[config.mk]
export PLATFORM = ihp-sg13g2
export DESIGN_NAME = ram
export DESIGN_NICKNAME = d
export VERILOG_FILES = /design/src/rtl/ram_pkg.sv /design/src/rtl/ram_mem_array.sv /design/src/rtl/ram.sv
export SDC_FILE = /design/constraint.sdc
export NUM_CORES = 1
export LEC_CHECK = 0
export BUFFER_PORTS_ARGS = -buffer_cell sg13g2_buf_2
export CAP_MARGIN = 40
export CORE_MARGIN = 18
export CORE_UTILIZATION = 30
export DETAILED_ROUTE_END_ITERATION = 8
export PLACE_DENSITY = 0.49
export SLEW_MARGIN = 40
export SYNTH_ARGS = -nofsm -noshare
export SYNTH_HDL_FRONTEND = slang
export SYNTH_HIERARCHICAL = 1
export SYNTH_SLANG_ARGS = --single-unit
[constraint.sdc]
create_clock -name clk -period 1.2 [get_ports clk]
set_clock_uncertainty 0.05 [all_clocks]
set_input_delay 0.06 -clock clk [delete_from_list [all_inputs] [get_ports clk]]
set_output_delay 0.06 -clock clk [all_outputs]
set_load 0.01 [all_outputs]
[src/rtl/ram_pkg.sv]
// ram_pkg: shared constants and types for the ram block.
//   RAM_DATA_WIDTH : default memory word width in bits
//   RAM_ADDR_WIDTH : default address width in bits
//   RAM_DEPTH      : number of words at the default address width
//   addr_t, data_t : address and word types at the default widths
// The collision behaviour of ram is selected by macro RAM_WRITE_BYPASS_EN
// (see rtl/ram.sv); nothing in this package depends on it.
package ram_pkg;

  localparam int RAM_DATA_WIDTH = 8;
  localparam int RAM_ADDR_WIDTH = 4;
  localparam int RAM_DEPTH      = 2 ** RAM_ADDR_WIDTH;

  typedef logic [RAM_ADDR_WIDTH-1:0] addr_t;
  typedef logic [RAM_DATA_WIDTH-1:0] data_t;

  // True when a write and a read in the same edge hit the same word.
  function automatic logic is_collision(input logic we, input logic re,
                                        input addr_t wa, input addr_t ra);
    return we & re & (wa == ra);
  endfunction

endpackage

[src/rtl/ram_mem_array.sv]
// ram_mem_array: storage array with one synchronous write port, one
// combinational read port and an asynchronous clear of every word.
//   clk    : clock, writes on rising edge
//   rst    : asynchronous active-low clear of all words
//   we     : write enable (already gated by the caller)
//   w_addr : write address
//   w_data : write data
//   r_addr : read address
//   r_word : combinational contents of mem[r_addr]
module ram_mem_array
  import ram_pkg::*;
#(
  parameter int DATA_WIDTH = RAM_DATA_WIDTH,
  parameter int ADDR_WIDTH = RAM_ADDR_WIDTH
) (
  input  logic                  clk,
  input  logic                  rst,
  input  logic                  we,
  input  logic [ADDR_WIDTH-1:0] w_addr,
  input  logic [DATA_WIDTH-1:0] w_data,
  input  logic [ADDR_WIDTH-1:0] r_addr,
  output logic [DATA_WIDTH-1:0] r_word
);

  localparam int DEPTH_L = 2 ** ADDR_WIDTH;

  logic [DATA_WIDTH-1:0] mem_r [DEPTH_L];

  // Word storage: cleared asynchronously, written on enabled edges.
  always_ff @(posedge clk or negedge rst) begin
    if (!rst) begin
      for (int i = 0; i < DEPTH_L; i++) begin
        mem_r[i] <= {DATA_WIDTH{1'b0}};
      end
    end else if (we) begin
      mem_r[w_addr] <= w_data;
    end
  end

  // Full 2**ADDR_WIDTH depth, so every address is in range.
  assign r_word = mem_r[r_addr];

endmodule

[src/rtl/ram.sv]
// ram: single-clock two-port RAM with registered read data.
//   clk    : clock, all state changes on rising edge
//   rst    : asynchronous active-low reset (clears r_data and memory)
//   enb    : block enable; wr/rd ignored while low
//   wr, rd : write / read requests
//   w_addr : write address      w_data : write data
//   r_addr : read address       r_data : read data, one-cycle latency
// Macro RAM_WRITE_BYPASS_EN: when defined, a same-address write+read
// returns the new w_data (write-first); otherwise the old word
// (read-first). The memory takes w_data in both builds.
module ram
  import ram_pkg::*;
#(
  parameter int DATA_WIDTH = RAM_DATA_WIDTH,
  parameter int ADDR_WIDTH = RAM_ADDR_WIDTH
) (
  input  logic                  clk,
  input  logic                  rst,
  input  logic                  enb,
  input  logic                  wr,
  input  logic                  rd,
  input  logic [ADDR_WIDTH-1:0] w_addr,
  input  logic [ADDR_WIDTH-1:0] r_addr,
  input  logic [DATA_WIDTH-1:0] w_data,
  output logic [DATA_WIDTH-1:0] r_data
);

  logic                  we_s;
  logic                  re_s;
  logic                  collision_s;
  logic [DATA_WIDTH-1:0] arr_word_s;
  logic [DATA_WIDTH-1:0] rd_word_s;
  logic [DATA_WIDTH-1:0] r_data_r;

  // Enable gating: an X on wr/rd is masked to 0 while enb is low.
  assign we_s        = enb & wr;
  assign re_s        = enb & rd;
  assign collision_s = we_s & re_s & (w_addr == r_addr);

  ram_mem_array #(
    .DATA_WIDTH(DATA_WIDTH),
    .ADDR_WIDTH(ADDR_WIDTH)
  ) u_mem (
    .clk    (clk),
    .rst    (rst),
    .we     (we_s),
    .w_addr (w_addr),
    .w_data (w_data),
    .r_addr (r_addr),
    .r_word (arr_word_s)
  );

  // Read-data source: array word, or new write data on a bypassed collision.
  always_comb begin
    rd_word_s = arr_word_s;
`ifdef RAM_WRITE_BYPASS_EN
    if (collision_s) begin
      rd_word_s = w_data;
    end else begin
      rd_word_s = arr_word_s;
    end
`else
    // The array still holds the old word at this edge: read-first.
    if (collision_s) begin
      rd_word_s = arr_word_s;
    end else begin
      rd_word_s = arr_word_s;
    end
`endif
  end

  // Read register: cleared at once by reset, loaded only on enabled reads.
  always_ff @(posedge clk or negedge rst) begin
    if (!rst) begin
      r_data_r <= {DATA_WIDTH{1'b0}};
    end else if (re_s) begin
      r_data_r <= rd_word_s;
    end else begin
      r_data_r <= r_data_r;
    end
  end

  assign r_data = r_data_r;

endmodule

# Yosys cells after proc, flatten, opt, wreduce, memory -nomap -nowiden
# Index checks and enable logic that the tools add are counted.
[classes]
bitwise_logic = 4
n_reduce_logical = 1
n_lt_le_gt_ge = 3
mux = 6
[ops]
columns = ["cell", "n"]
rows = [
  ["bitwise mux 128 bit", 1],
  ["binary-select mux 8 bit (select 4 bit)", 1],
  ["demux 8 bit (select 4 bit)", 1],
  ["2-to-1 mux 8 bit", 3],
  ["greater-or-equal comparator 5 bit (second input constant)", 2],
  ["NOT 4 -> 5 bit", 2],
  ["< comparator 5 x 1 -> 1 bit (second input constant)", 1],
  ["AND 1 bit", 2],
  ["logical AND 1 bit", 1],
]
[totals]
reg_bits = 136
out_inout_bits = 8

# Longest topological paths before layout
# Gate-level depths: netlist of run 1.
[depth]
word_depth = 6
mapped_depth = 6

# Hierarchy
# Netlist of run 1, hierarchy kept.
[by_module_without_submodules]
columns = ["mod", "cells_per_inst", "area_each_um2", "instances"]
rows = [
  ["ram_mem_array", 385, 10942.0, 1],
  ["ram", 18, 557.0, 1],
]

# Worst setup path before layout of run 1
# Ideal clock, no wire load.
[synth_timing]
kind = "input-to-reg"
startpoint = "in r_addr[2]"
endpoint = "reg r_data_r[0], in the netlist r_data[0]"
stages = 6
t_arrival_ns = 0.781
setup_ns = 0.122
path_slack_ns = 0.247
required_ns = 1.028
path_buffers = 2
cell_sequence = "buf_2 > buf_8 > mux4_1 > a22oi_1 > nand2_1 > mux2_1"
[synth_between]
elab_chain_cells = 4
[synth_rtl]
columns = ["item", "line_no", "rtl"]
rows = [
  ["from (decl)", "ram.sv:23", "input logic [ADDR_WIDTH-1:0] r_addr,"],
  ["NOT 4 -> 5 bit (not written as such)", "ram_mem_array.sv:41", "assign r_word = mem_r[r_addr];"],
  ["binary-select mux 8 bit (select 4 bit)", "ram_mem_array.sv:41", ""],
  ["2-to-1 mux 8 bit (not written as such) (2 in a row)", "ram_mem_array.sv:41", ""],
  ["named net arr_word_s[0]", "ram.sv:31", "logic [DATA_WIDTH-1:0] arr_word_s;"],
  ["to (signal assigned)", "ram.sv:75", "r_data_r <= {DATA_WIDTH{1'b0}};"],
  ["to (signal assigned)", "ram.sv:77", "r_data_r <= rd_word_s;"],
  ["to (signal assigned)", "ram.sv:79", "r_data_r <= r_data_r;"],
  ["to (decl)", "ram.sv:33", "logic [DATA_WIDTH-1:0] r_data_r;"],
]
# The timed path passes the listed nets, and every way through them passes these cells. The select of a mux whose other input is x is not followed.
# A chain may end at the register's enable or synchronous reset.

# Worst setup path after layout of run 1
[layout_timing]
startpoint = "reg u_mem/mem_r[55] in the netlist's numbering"
endpoint = "reg r_data_r[7], in the netlist r_data[7]"
[layout_between]
elab_chain_cells = 3
[layout_rtl]
columns = ["item", "line_no", "rtl"]
rows = [
  ["from (decl)", "ram_mem_array.sv:27", "logic [DATA_WIDTH-1:0] mem_r [DEPTH_L];"],
  ["from (signal, indexed assignment)", "ram_mem_array.sv:33", "mem_r[i] <= {DATA_WIDTH{1'b0}};"],
  ["from (signal, indexed assignment)", "ram_mem_array.sv:36", "mem_r[w_addr] <= w_data;"],
  ["binary-select mux 8 bit (select 4 bit)", "ram_mem_array.sv:41", ""],
  ["2-to-1 mux 8 bit (not written as such) (2 in a row)", "ram_mem_array.sv:41", ""],
  ["named net arr_word_s[7]", "ram.sv:31", ""],
]
# The timed path passes the listed nets, and every way through them passes these cells. The select of a mux whose other input is x is not followed.

==> reports/qor.txt, run 1 <==
Layout filler cell count: 2,254
Fin Setup TNS: 0 ns
Post-synthesis sequential area ratio: 57.9%
Iter 0 DRT Violations: 123
Area grow syn2layout: 19.8%
Combinational share of power: 8.6%
Largest family of logic cells by synthesized area: multiplexers
Fin Hold WS: 0.0296 ns
Worst min path class: in -> reg
# Post-CTS Setup Buffers: 0
Die W: 232 µm
Min Tclk post-route: 0.926 ns
P_sw: 2370 µW
Clock power share: 38.7%
Clock Latency Late Sink: 0.37 ns
CTS buffer count: 49
Compound-Gate Fraction of Synth Area: 1.51%
Commonest non-fill, non-tap cell in the layout: dfrbpq_1
Share of layout cells above drive strength 1: 26.9%
Commonest non-fill, non-tap cells in the layout: 136 x dfrbpq_1, 112 x mux2_1, 51 x buf_8
Critical Path RT: 1.40 ns
Die ar.: 0.0537 mm²
Synth Flop Type: dfrbpq_1
Clk sinks: 136
Maximum clock rate: 1080 MHz
Buf+Inv Stages, Crit Path: 0
First-pass GRT wire length: 32,300 µm
Hpwl dp: 15,200 µm
# nets final: 543
Core ar.: 0.0377 mm²
Largest net degree at the start of global routing: 17
Post-Syn Area per Cell: 28.5 µm²
Routed len/inst: 40.3 µm
Failing checks: max-fanout violations
Crit path DAT: 1.13 ns
Sw Ratio: 16.4%
CTS tree: done
Max-fanout violation count: 1
CTS Hold Bufs: 8
Power Dens Cells: 1050 mW/mm²
# Taps: 0
Vias per cell: 6.84
Seq pwr share: 52.7%
Htree depth: 5
Slew Limit Fails: 0
Int Power: 12,100 µW
Worst path max stage delay: 0.20 ns
Pre-CTS setup slack: 0.0192 ns
Post-synthesis xor/xnor area fraction: 0%
Critical-path cell list: mux4_1, a22oi_1, nand2_1, mux2_1
Die Ht: 232 µm
Via Count: 3,613
GRT Total Usage: 5.44%
Gpl congestion: 0.486
RSZ-0062 raised after global routing: false
Critical path's slowest cell: mux4_1
Simple-Gate Fraction of Synth Area: 2.90%
Setup crit end kind: flip-flop
Synth Instances: 403
#FFs+latches synth: 136
Status: finished with violations
Syn_nets: 424
Mux contribution to synthesized area: 32.4%
Mapped Area: 0.0115 mm²
GRT overflow: 0
Endpoints failing hold: 0
Leakage power: 1.61 µW
Worst-margin pin slew: 0.245 ns
Routed Antenna Nets: 0
Normalized max-slew margin: 90.2%
CTS resizes: 0
TritonRoute pass-1 iters: 4
Initial Util: 30.5%
Max IR drop VDD: 0.0115 V
Clock Path Buffers: 3
Worst-path clk slew: 0.02 ns
Vias in the first global route: 4,218
Fin crit share: 77.2%
Initial antenna violation count: 0
Finish-stage setup viols: 0
Cell variety after synth: 20
Final WS setup: 0.274 ns
DRT Wirelength: 21,300 µm
Clk root buf: buf_8
Critical path type: reg -> reg
Ant diodes: 0
Crit Path Max Fanout: 2
Port-buffer cells: 28
Startpoint Class: flip-flop
FP Rows: 51
Warnings, synthesis: 4
Max_cap viols: 0
Top-Level Pins: 29
# DRC: 0
Top delay family on crit path: multiplexers
[worst min-delay path, delay by kind of cell]
| family | cells | cell delay, ns |
|---|---|---|
| muxes | 1 | 0.14 |
| buffers and inverters | 2 | 0.21 |
[cell usage after synthesis (3+ instances only)]
cell	instances	area [µm²]
nand2b_1	3	27.2
nor3_2	3	49.0
buf_8	12	283
mux2_1	112	2030
buf_2	6	54.4
nand2_1	9	65.3
mux4_1	32	1220
mux2_2	24	479
buf_1	20	145
a22oi_1	16	174
buf_4	8	116
nor3_1	3	27.2
dfrbpq_1	136	6660
nor2_1	10	72.6
[flip-flops by register name (all words and copies together) (netlist names)]
name,cells
r_data,8
u_mem/mem_r,128
[layer usage]
layer	wire, µm	track usage [%]	vias to the layer above
Metal5	0	0	-
Metal4	204	0	0
Metal3	10500	9.84	22
Metal2	10600	12.1	1716
Metal1	-	-	1875
[final timing paths]
check,start,slack (ns),cells past startpoint,endpoint
max,u_mem/mem_r[55]$_DFFE_PN0P_,0.27,4,r_data[7]$_DFFE_PN0P_
min,w_data[6],0.03,3,u_mem/mem_r[46]$_DFFE_PN0P_
max reg2reg,u_mem/mem_r[55]$_DFFE_PN0P_,0.27,4,r_data[7]$_DFFE_PN0P_
min reg2reg,u_mem/mem_r[108]$_DFFE_PN0P_,0.26,1,u_mem/mem_r[108]$_DFFE_PN0P_
max in group asynchronous,rst,0.37,4,u_mem/mem_r[93]$_DFFE_PN0P_
min in group asynchronous,rst,0.26,2,u_mem/mem_r[25]$_DFFE_PN0P_
[power by group through the flow]
stage	Combinational (µW)	Sequential, µW	Clock, µW
finish	1250	7640	5600
CTS	1260	7650	5650
global placement	1220	7670	0
floorplan	899	7570	0
detailed placement	1240	7690	0
global route	1350	7720	5880
[metrics by stage]
| step | instance area [µm²] | util [%] | std cells | total power [µW] |
|---|---|---|---|---|
| after CTS | 13800 | 36.6 | 528 | 14600 |
| after detailed placement | 12100 | 32.1 | 463 | 8930 |
| after floorplan | 11500 | - | 403 | 8470 |
| after global placement | 12100 | 32.1 | 463 | 8900 |
| final | 13800 | 36.6 | 528 | 14500 |
| after global routing | 13800 | 36.6 | 528 | 15000 |
[layout make-up]
| class | count | area [µm²] | area share (%) |
|---|---|---|---|
| Sequential cell | 136 | 6660 | 48.4 |
| Multi-Input combinational cell | 221 | 4240 | 30.8 |
| Clock inverter | 8 | 43.5 | 0.316 |
| Clock buffer | 49 | 1500 | 10.9 |
| Timing Repair Buffer | 114 | 1320 | 9.60 |
[cell families (layout without fill, tap and decap cells)]
group | Yosys count | after routing
compound gates | 16 | 16
buf+inv | 46 | 171
flops | 136 | 136
mux | 168 | 168
simple gates | 37 | 37
Power figures use the tool's default switching activity.
==> inputs of run 2 (changes only) <==
==> constraint.sdc (replaced) <==
create_clock -name clk -period 1 [get_ports clk]
set_clock_uncertainty 0.05 [all_clocks]
set_input_delay 0.05 -clock clk [delete_from_list [all_inputs] [get_ports clk]]
set_output_delay 0.05 -clock clk [all_outputs]
set_load 0.01 [all_outputs]
==> run 2 against run 1 <==
The run still ends with max-fanout violations unresolved; non-clock buffer count up 4; highest routed layer unchanged; worst hold slack improved by 0.0057 ns; critical path depth unchanged.
==> reports/qor.txt, run 2 (same netlist as run 1, synthesis figures left out) <==
Commonest non-fill, non-tap cell in the layout: dfrbpq_1
Buf+Inv Stages, Crit Path: 0
GRT Total Usage: 5.52%
Clk root buf: buf_8
TritonRoute pass-1 iters: 4
Power Dens Cells: 1240 mW/mm²
Finish-stage setup viols: 0
Crit Path Max Fanout: 2
Area grow syn2layout: 22.3%
Final instance area: 0.0141 mm²
Initial antenna violation count: 0
Normalized max-slew margin: 80.1%
FP Rows: 51
Gpl congestion: 0.486
Worst-margin pin slew: 0.499 ns
Die ar.: 0.0537 mm²
First-pass GRT wire length: 32,800 µm
Worst path max stage delay: 0.21 ns
Max IR drop VDD: 0.0154 V
FF-to-FF End: r_data[0]$_DFFE_PN0P_
# nets final: 547
Register area: 0.00666 mm²
Max_cap viols: 0
Startpoint Class: flip-flop
Clock Latency Late Sink: 0.37 ns
Vias per cell: 6.74
Multi-input logic area: 0.00424 mm²
Core ar.: 0.0377 mm²
# Post-CTS Setup Buffers: 0
GRT overflow: 0
Clk sinks: 136
Endpoints failing hold: 0
Port-buffer cells: 28
Top delay family on crit path: multiplexers
Hold Path Depth: 3
DRT Wirelength: 21,700 µm
Critical-path cell list: mux4_1, a22oi_1, nand2_1, mux2_1
Via Count: 3,588
Die W: 232 µm
Maximum clock rate: 1100 MHz
Min Tclk post-route: 0.908 ns
Largest net degree at the start of global routing: 17
Crit path DAT: 1.10 ns
Worst-path clk slew: 0.03 ns
Clock Path Buffers: 3
Critical path's slowest cell: mux4_1
Setup crit end kind: flip-flop
# Taps: 0
Reg2Reg Setup Slack: 0.09 ns
Routed length on Metal2: 11,000 µm
Max-fanout violation count: 1
Routed len/inst: 40.8 µm
Worst hold endpoint: r_data[6]$_DFFE_PN0P_
Die Ht: 232 µm
Total Power: 17,400 µW
Leakage power: 1.60 µW
Max reg flops: 128
Top-Level Pins: 29
Critical path type: reg -> reg
Initial Util: 30.5%
Hold Crit Start: rd
Commonest non-fill, non-tap cells in the layout: 136 x dfrbpq_1, 112 x mux2_1, 65 x buf_8
Area post-placement: 0.0124 mm²
Fin crit share: 90.8%
Share of layout cells above drive strength 1: 28.8%
Ant diodes: 0
Htree depth: 5
Top reg by flops: u_mem/mem_r
Layout filler cell count: 2,216
Hpwl dp: 15,700 µm
Routed length on Metal3: 10,500 µm
Reg2reg path depth: 4
Worst min path class: in -> reg
Worst r2r src: u_mem/mem_r[16]$_DFFE_PN0P_
CTS buffer count: 49
# DRC: 0
Critical Path RT: 1.20 ns
RSZ-0062 raised after global routing: false
Routed Antenna Nets: 0
Status: finished with violations
Failing checks: max-fanout violations
Vias in the first global route: 4,238
Metal4 WL: 149 µm
Slew Limit Fails: 0
CTS tree: done
Iter 0 DRT Violations: 122
-- run 2: cell count changes in the layout (fill, tap and decap cells not counted) --
cell | before | now
buf_8 | 51 | 65
buf_1 | 41 | 33
buf_2 | 39 | 36
buf_16 | 16 | 17
buf_4 | 8 | 7
dlygate4sd3_1 | 8 | 9
-- run 2: worst min-delay path, cell delays in order --
cell     delay [ns]
buf_2          0.06
nand2_2        0.14
mux2_1         0.16
-- run 2: power breakdown --
part           internal [µW]  switching, µW
clock                   4760           1940
combinational           1030            522
sequential              8790            370
-- run 2: how the worst max path moves through the flow --
stage                                            from                    end  slack (ns)  cells after the start
after floorplan                             r_addr[2]  r_data[0]$_DFFE_PN0P_        0.06                      6
after global placement                      r_addr[2]  r_data[2]$_DFFE_PN0P_       -0.17                      7
after detailed placement                    r_addr[2]  r_data[2]$_DFFE_PN0P_       -0.17                      7
after CTS                 u_mem/mem_r[16]$_DFFE_PN0P_  r_data[0]$_DFFE_PN0P_        0.07                      4
after global routing      u_mem/mem_r[16]$_DFFE_PN0P_  r_data[0]$_DFFE_PN0P_        0.04                      4
final                     u_mem/mem_r[16]$_DFFE_PN0P_  r_data[0]$_DFFE_PN0P_        0.09                      4
-- run 2: layer usage --
layer	vias up	global-route usage [%]	share of wire, %
Metal1	1896	-	-
Metal2	1667	12.4	51
Metal3	25	9.91	49
Metal4	0	0	0.69
Metal5	-	0	0
-- run 2: final cells by class --
type	instances	area share (%)
clock inverter	8	0.310
timing repair buffer	118	11.5
multi-input combinational	221	30.1
sequential	136	47.4
clock buffer	49	10.7
-- run 2: through the flow --
| stage | TNS (ns) | instances | hold WS, ns | setup WS [ns] | utilization, % |
|---|---|---|---|---|---|
| after floorplan | 0 | 403 | 0.0970 | 0.0568 | - |
| after global placement | -1.76 | 466 | 0.211 | -0.174 | 32.8 |
| after detailed placement | -4.22 | 466 | 0.216 | -0.167 | 32.8 |
| after CTS | 0 | 531 | 0.00422 | 0.0690 | 37.3 |
| after global routing | 0 | 532 | 0.0211 | 0.0376 | 37.3 |
| final | 0 | 532 | 0.0353 | 0.0915 | 37.3 |
-- run 2: what timing repair did --
item                       4_1_cts  5_1_grt
hold endpoints to repair        48        1
hold buffers                     8        1
setup endpoints to repair        0        0
resized for setup                0        0
==> inputs of run 3 (changes only) <==
--- a/config.mk
+++ b/config.mk
@@ -7,6 +7,7 @@
 export LEC_CHECK = 0
 export BUFFER_PORTS_ARGS = -buffer_cell sg13g2_buf_2
 export CAP_MARGIN = 40
+export CORE_ASPECT_RATIO = 1.2
 export CORE_MARGIN = 18
 export CORE_UTILIZATION = 30
 export DETAILED_ROUTE_END_ITERATION = 8
==> run 3 against run 2 <==
The run still ends with max-fanout violations unresolved; via count up 2.0%; worst hold slack lost 0.018 ns; sequential cell count did not move; clock-buffer cell count unchanged; sequential share of layout area increased by 0.15 points; cell area decreased by 0.28%; first-iteration DRC count shrank 11%; clock power barely moved; non-clock buffer count rose by 12; global-route usage hardly changed; routed wire length is 1.1% lower; critical endpoint is now r_data[6]$_DFFE_PN0P_; highest routed layer unchanged.
==> reports/qor.txt, run 3 (same netlist as run 1, synthesis figures left out) <==
Initial antenna violation count: 0
Vias per cell: 6.73
Via Count: 3,659
Normalized max-slew margin: 89.0%
Worst-path clk slew: 0.02 ns
Endpoints failing hold: 0
Max reg flops: 128
Clock Path Buffers: 3
Ant diodes: 0
DRT Wirelength: 21,500 µm
Failing checks: max-fanout violations
Critical path type: reg -> reg
Setup crit start: u_mem/mem_r[54]$_DFFE_PN0P_
Worst path max stage delay: 0.19 ns
Top reg by flops: u_mem/mem_r
Finished Layout Cells: 544
First-pass GRT wire length: 32,400 µm
RSZ-0062 raised after global routing: false
Final WS setup: 0.0724 ns
# DRC: 0
CTS tree: done
Clk sinks: 136
Int Power: 14,600 µW
Routed len/inst: 39.4 µm
Seq pwr share: 52.6%
TritonRoute pass-1 iters: 4
Clk root buf: buf_8
Slew Limit Fails: 0
Maximum clock rate: 1080 MHz
Worst min path class: in -> reg
Crit Path Max Fanout: 2
Pre-CTS setup slack: -0.138 ns
Startpoint Class: flip-flop
Critical-path cell list: mux4_1, a22oi_1, nand2_1, mux2_1
Leakage power: 1.61 µW
Min Tclk post-route: 0.928 ns
GRT overflow: 0
Die Ht: 250 µm
Sw Ratio: 16.4%
Status: finished with violations
Largest net degree at the start of global routing: 17
Die W: 215 µm
FP Rows: 56
Crit path DAT: 1.12 ns
Area grow syn2layout: 21.9%
Hpwl dp: 15,300 µm
Finish-stage setup viols: 0
Combinational share of power: 8.8%
Worst r2r src: u_mem/mem_r[54]$_DFFE_PN0P_
Port-buffer cells: 28
Share of layout cells above drive strength 1: 28.5%
Clock power share: 38.6%
DP Cell Count: 481
Routed Antenna Nets: 0
Max-fanout violation count: 1
Max IR drop VDD: 0.0199 V
Worst-margin pin slew: 0.277 ns
Iter 0 DRT Violations: 108
Core ar.: 0.0377 mm²
Critical path's slowest cell: mux4_1
Hold Crit Start: rd
Htree depth: 5
Commonest non-fill, non-tap cells in the layout: 135 x dfrbpq_1, 112 x mux2_1, 60 x buf_8
P_sw: 2850 µW
Top-Level Pins: 29
GRT Total Usage: 5.50%
CTS buffer count: 49
Clock Latency Late Sink: 0.37 ns
Setup crit end kind: flip-flop
Initial Util: 30.5%
# nets final: 559
Commonest non-fill, non-tap cell in the layout: dfrbpq_1
Critical Path RT: 1.20 ns
Fin crit share: 92.8%
Vias in the first global route: 4,290
# Taps: 0
Gpl congestion: 0.497
Layout filler cell count: 2,232
Max_cap viols: 0
Die ar.: 0.0538 mm²
Power Dens Cells: 1240 mW/mm²
-- run 3: cell count changes in the layout (fill, tap and decap cells not counted) --
| cell | delta |
|---|---|
| dlygate4sd3_1 | -3 |
| buf_2 | +6 |
| buf_8 | -5 |
| dfrbpq_2 | +1 |
| dfrbpq_1 | -1 |
| buf_16 | -1 |
| buf_4 | +1 |
| buf_1 | +14 |
-- run 3: through the flow --
stage	area [µm²]	hold slack [ns]	setup TNS, ns	util, %	power [µW]
2_1_floorplan	11500	0.0970	0	-	10200
3_3_place_gp	12400	0.231	-3.11	32.8	10700
3_5_place_dp	12400	0.231	-4.40	32.8	10700
4_1_cts	14000	0.0136	0	37.2	17500
5_1_grt	14000	0.0115	0	37.2	18000
6_report	14000	0.0171	0	37.2	17400
-- run 3: worst paths after layout --
check | endpoint | slack [ns] | depth (start not counted)
setup / recovery | r_data[6]$_DFFE_PN0P_ | 0.07 | 4
hold reg to reg | r_data[5]$_DFFE_PN0P_ | 0.26 | 1
min in group asynchronous | u_mem/mem_r[88]$_DFFE_PN0P_ | 0.36 | 3
hold / removal | r_data[6]$_DFFE_PN0P_ | 0.02 | 3
setup reg to reg | r_data[6]$_DFFE_PN0P_ | 0.07 | 4
max in group asynchronous | u_mem/mem_r[97]$_DFFE_PN0P_ | 0.24 | 4
-- run 3: power groups by stage --
stage	Clock, µW	Sequential, µW	Combinational [µW]
final	6730	9160	1530
after global routing	7080	9240	1660
after CTS	6790	9170	1550
after detailed placement	0	9220	1520
after global placement	0	9210	1500
after floorplan	0	9090	1080
-- run 3: area by class of cell --
cell class,instances,area (µm²),area share (%)
clock buffer,49,1500,10.7
timing repair buffer,130,1570,11.2
multi-input combinational,221,4240,30.2
sequential,136,6660,47.5
clock inverter,8,43.5,0.311
-- run 3: worst max-delay path, delay by kind of cell (launching register included) --
family	cells	cell delay, ns
multiplexers	2	0.31
AO/OA/AOI/OAI	1	0.16
flip-flops	1	0.18
AND/OR/NAND/NOR	1	0.11
-- run 3: what timing repair did --
item                                   in CTS  in global routing
hold buffers                                6                  0
gates resized for setup                     0                  1
setup buffers                               0                  0
endpoints found under the hold margin      39                  0
setup endpoints to repair                   0                  1
-- run 3: per-layer routing --
metal   track usage, %  vias to the layer above  wire length (µm)
Metal1               -                     1916                 -
Metal2            12.8                     1723             11200
Metal3            9.46                       20             10000
Metal4               0                        0               159
Metal5               0                        -                 0
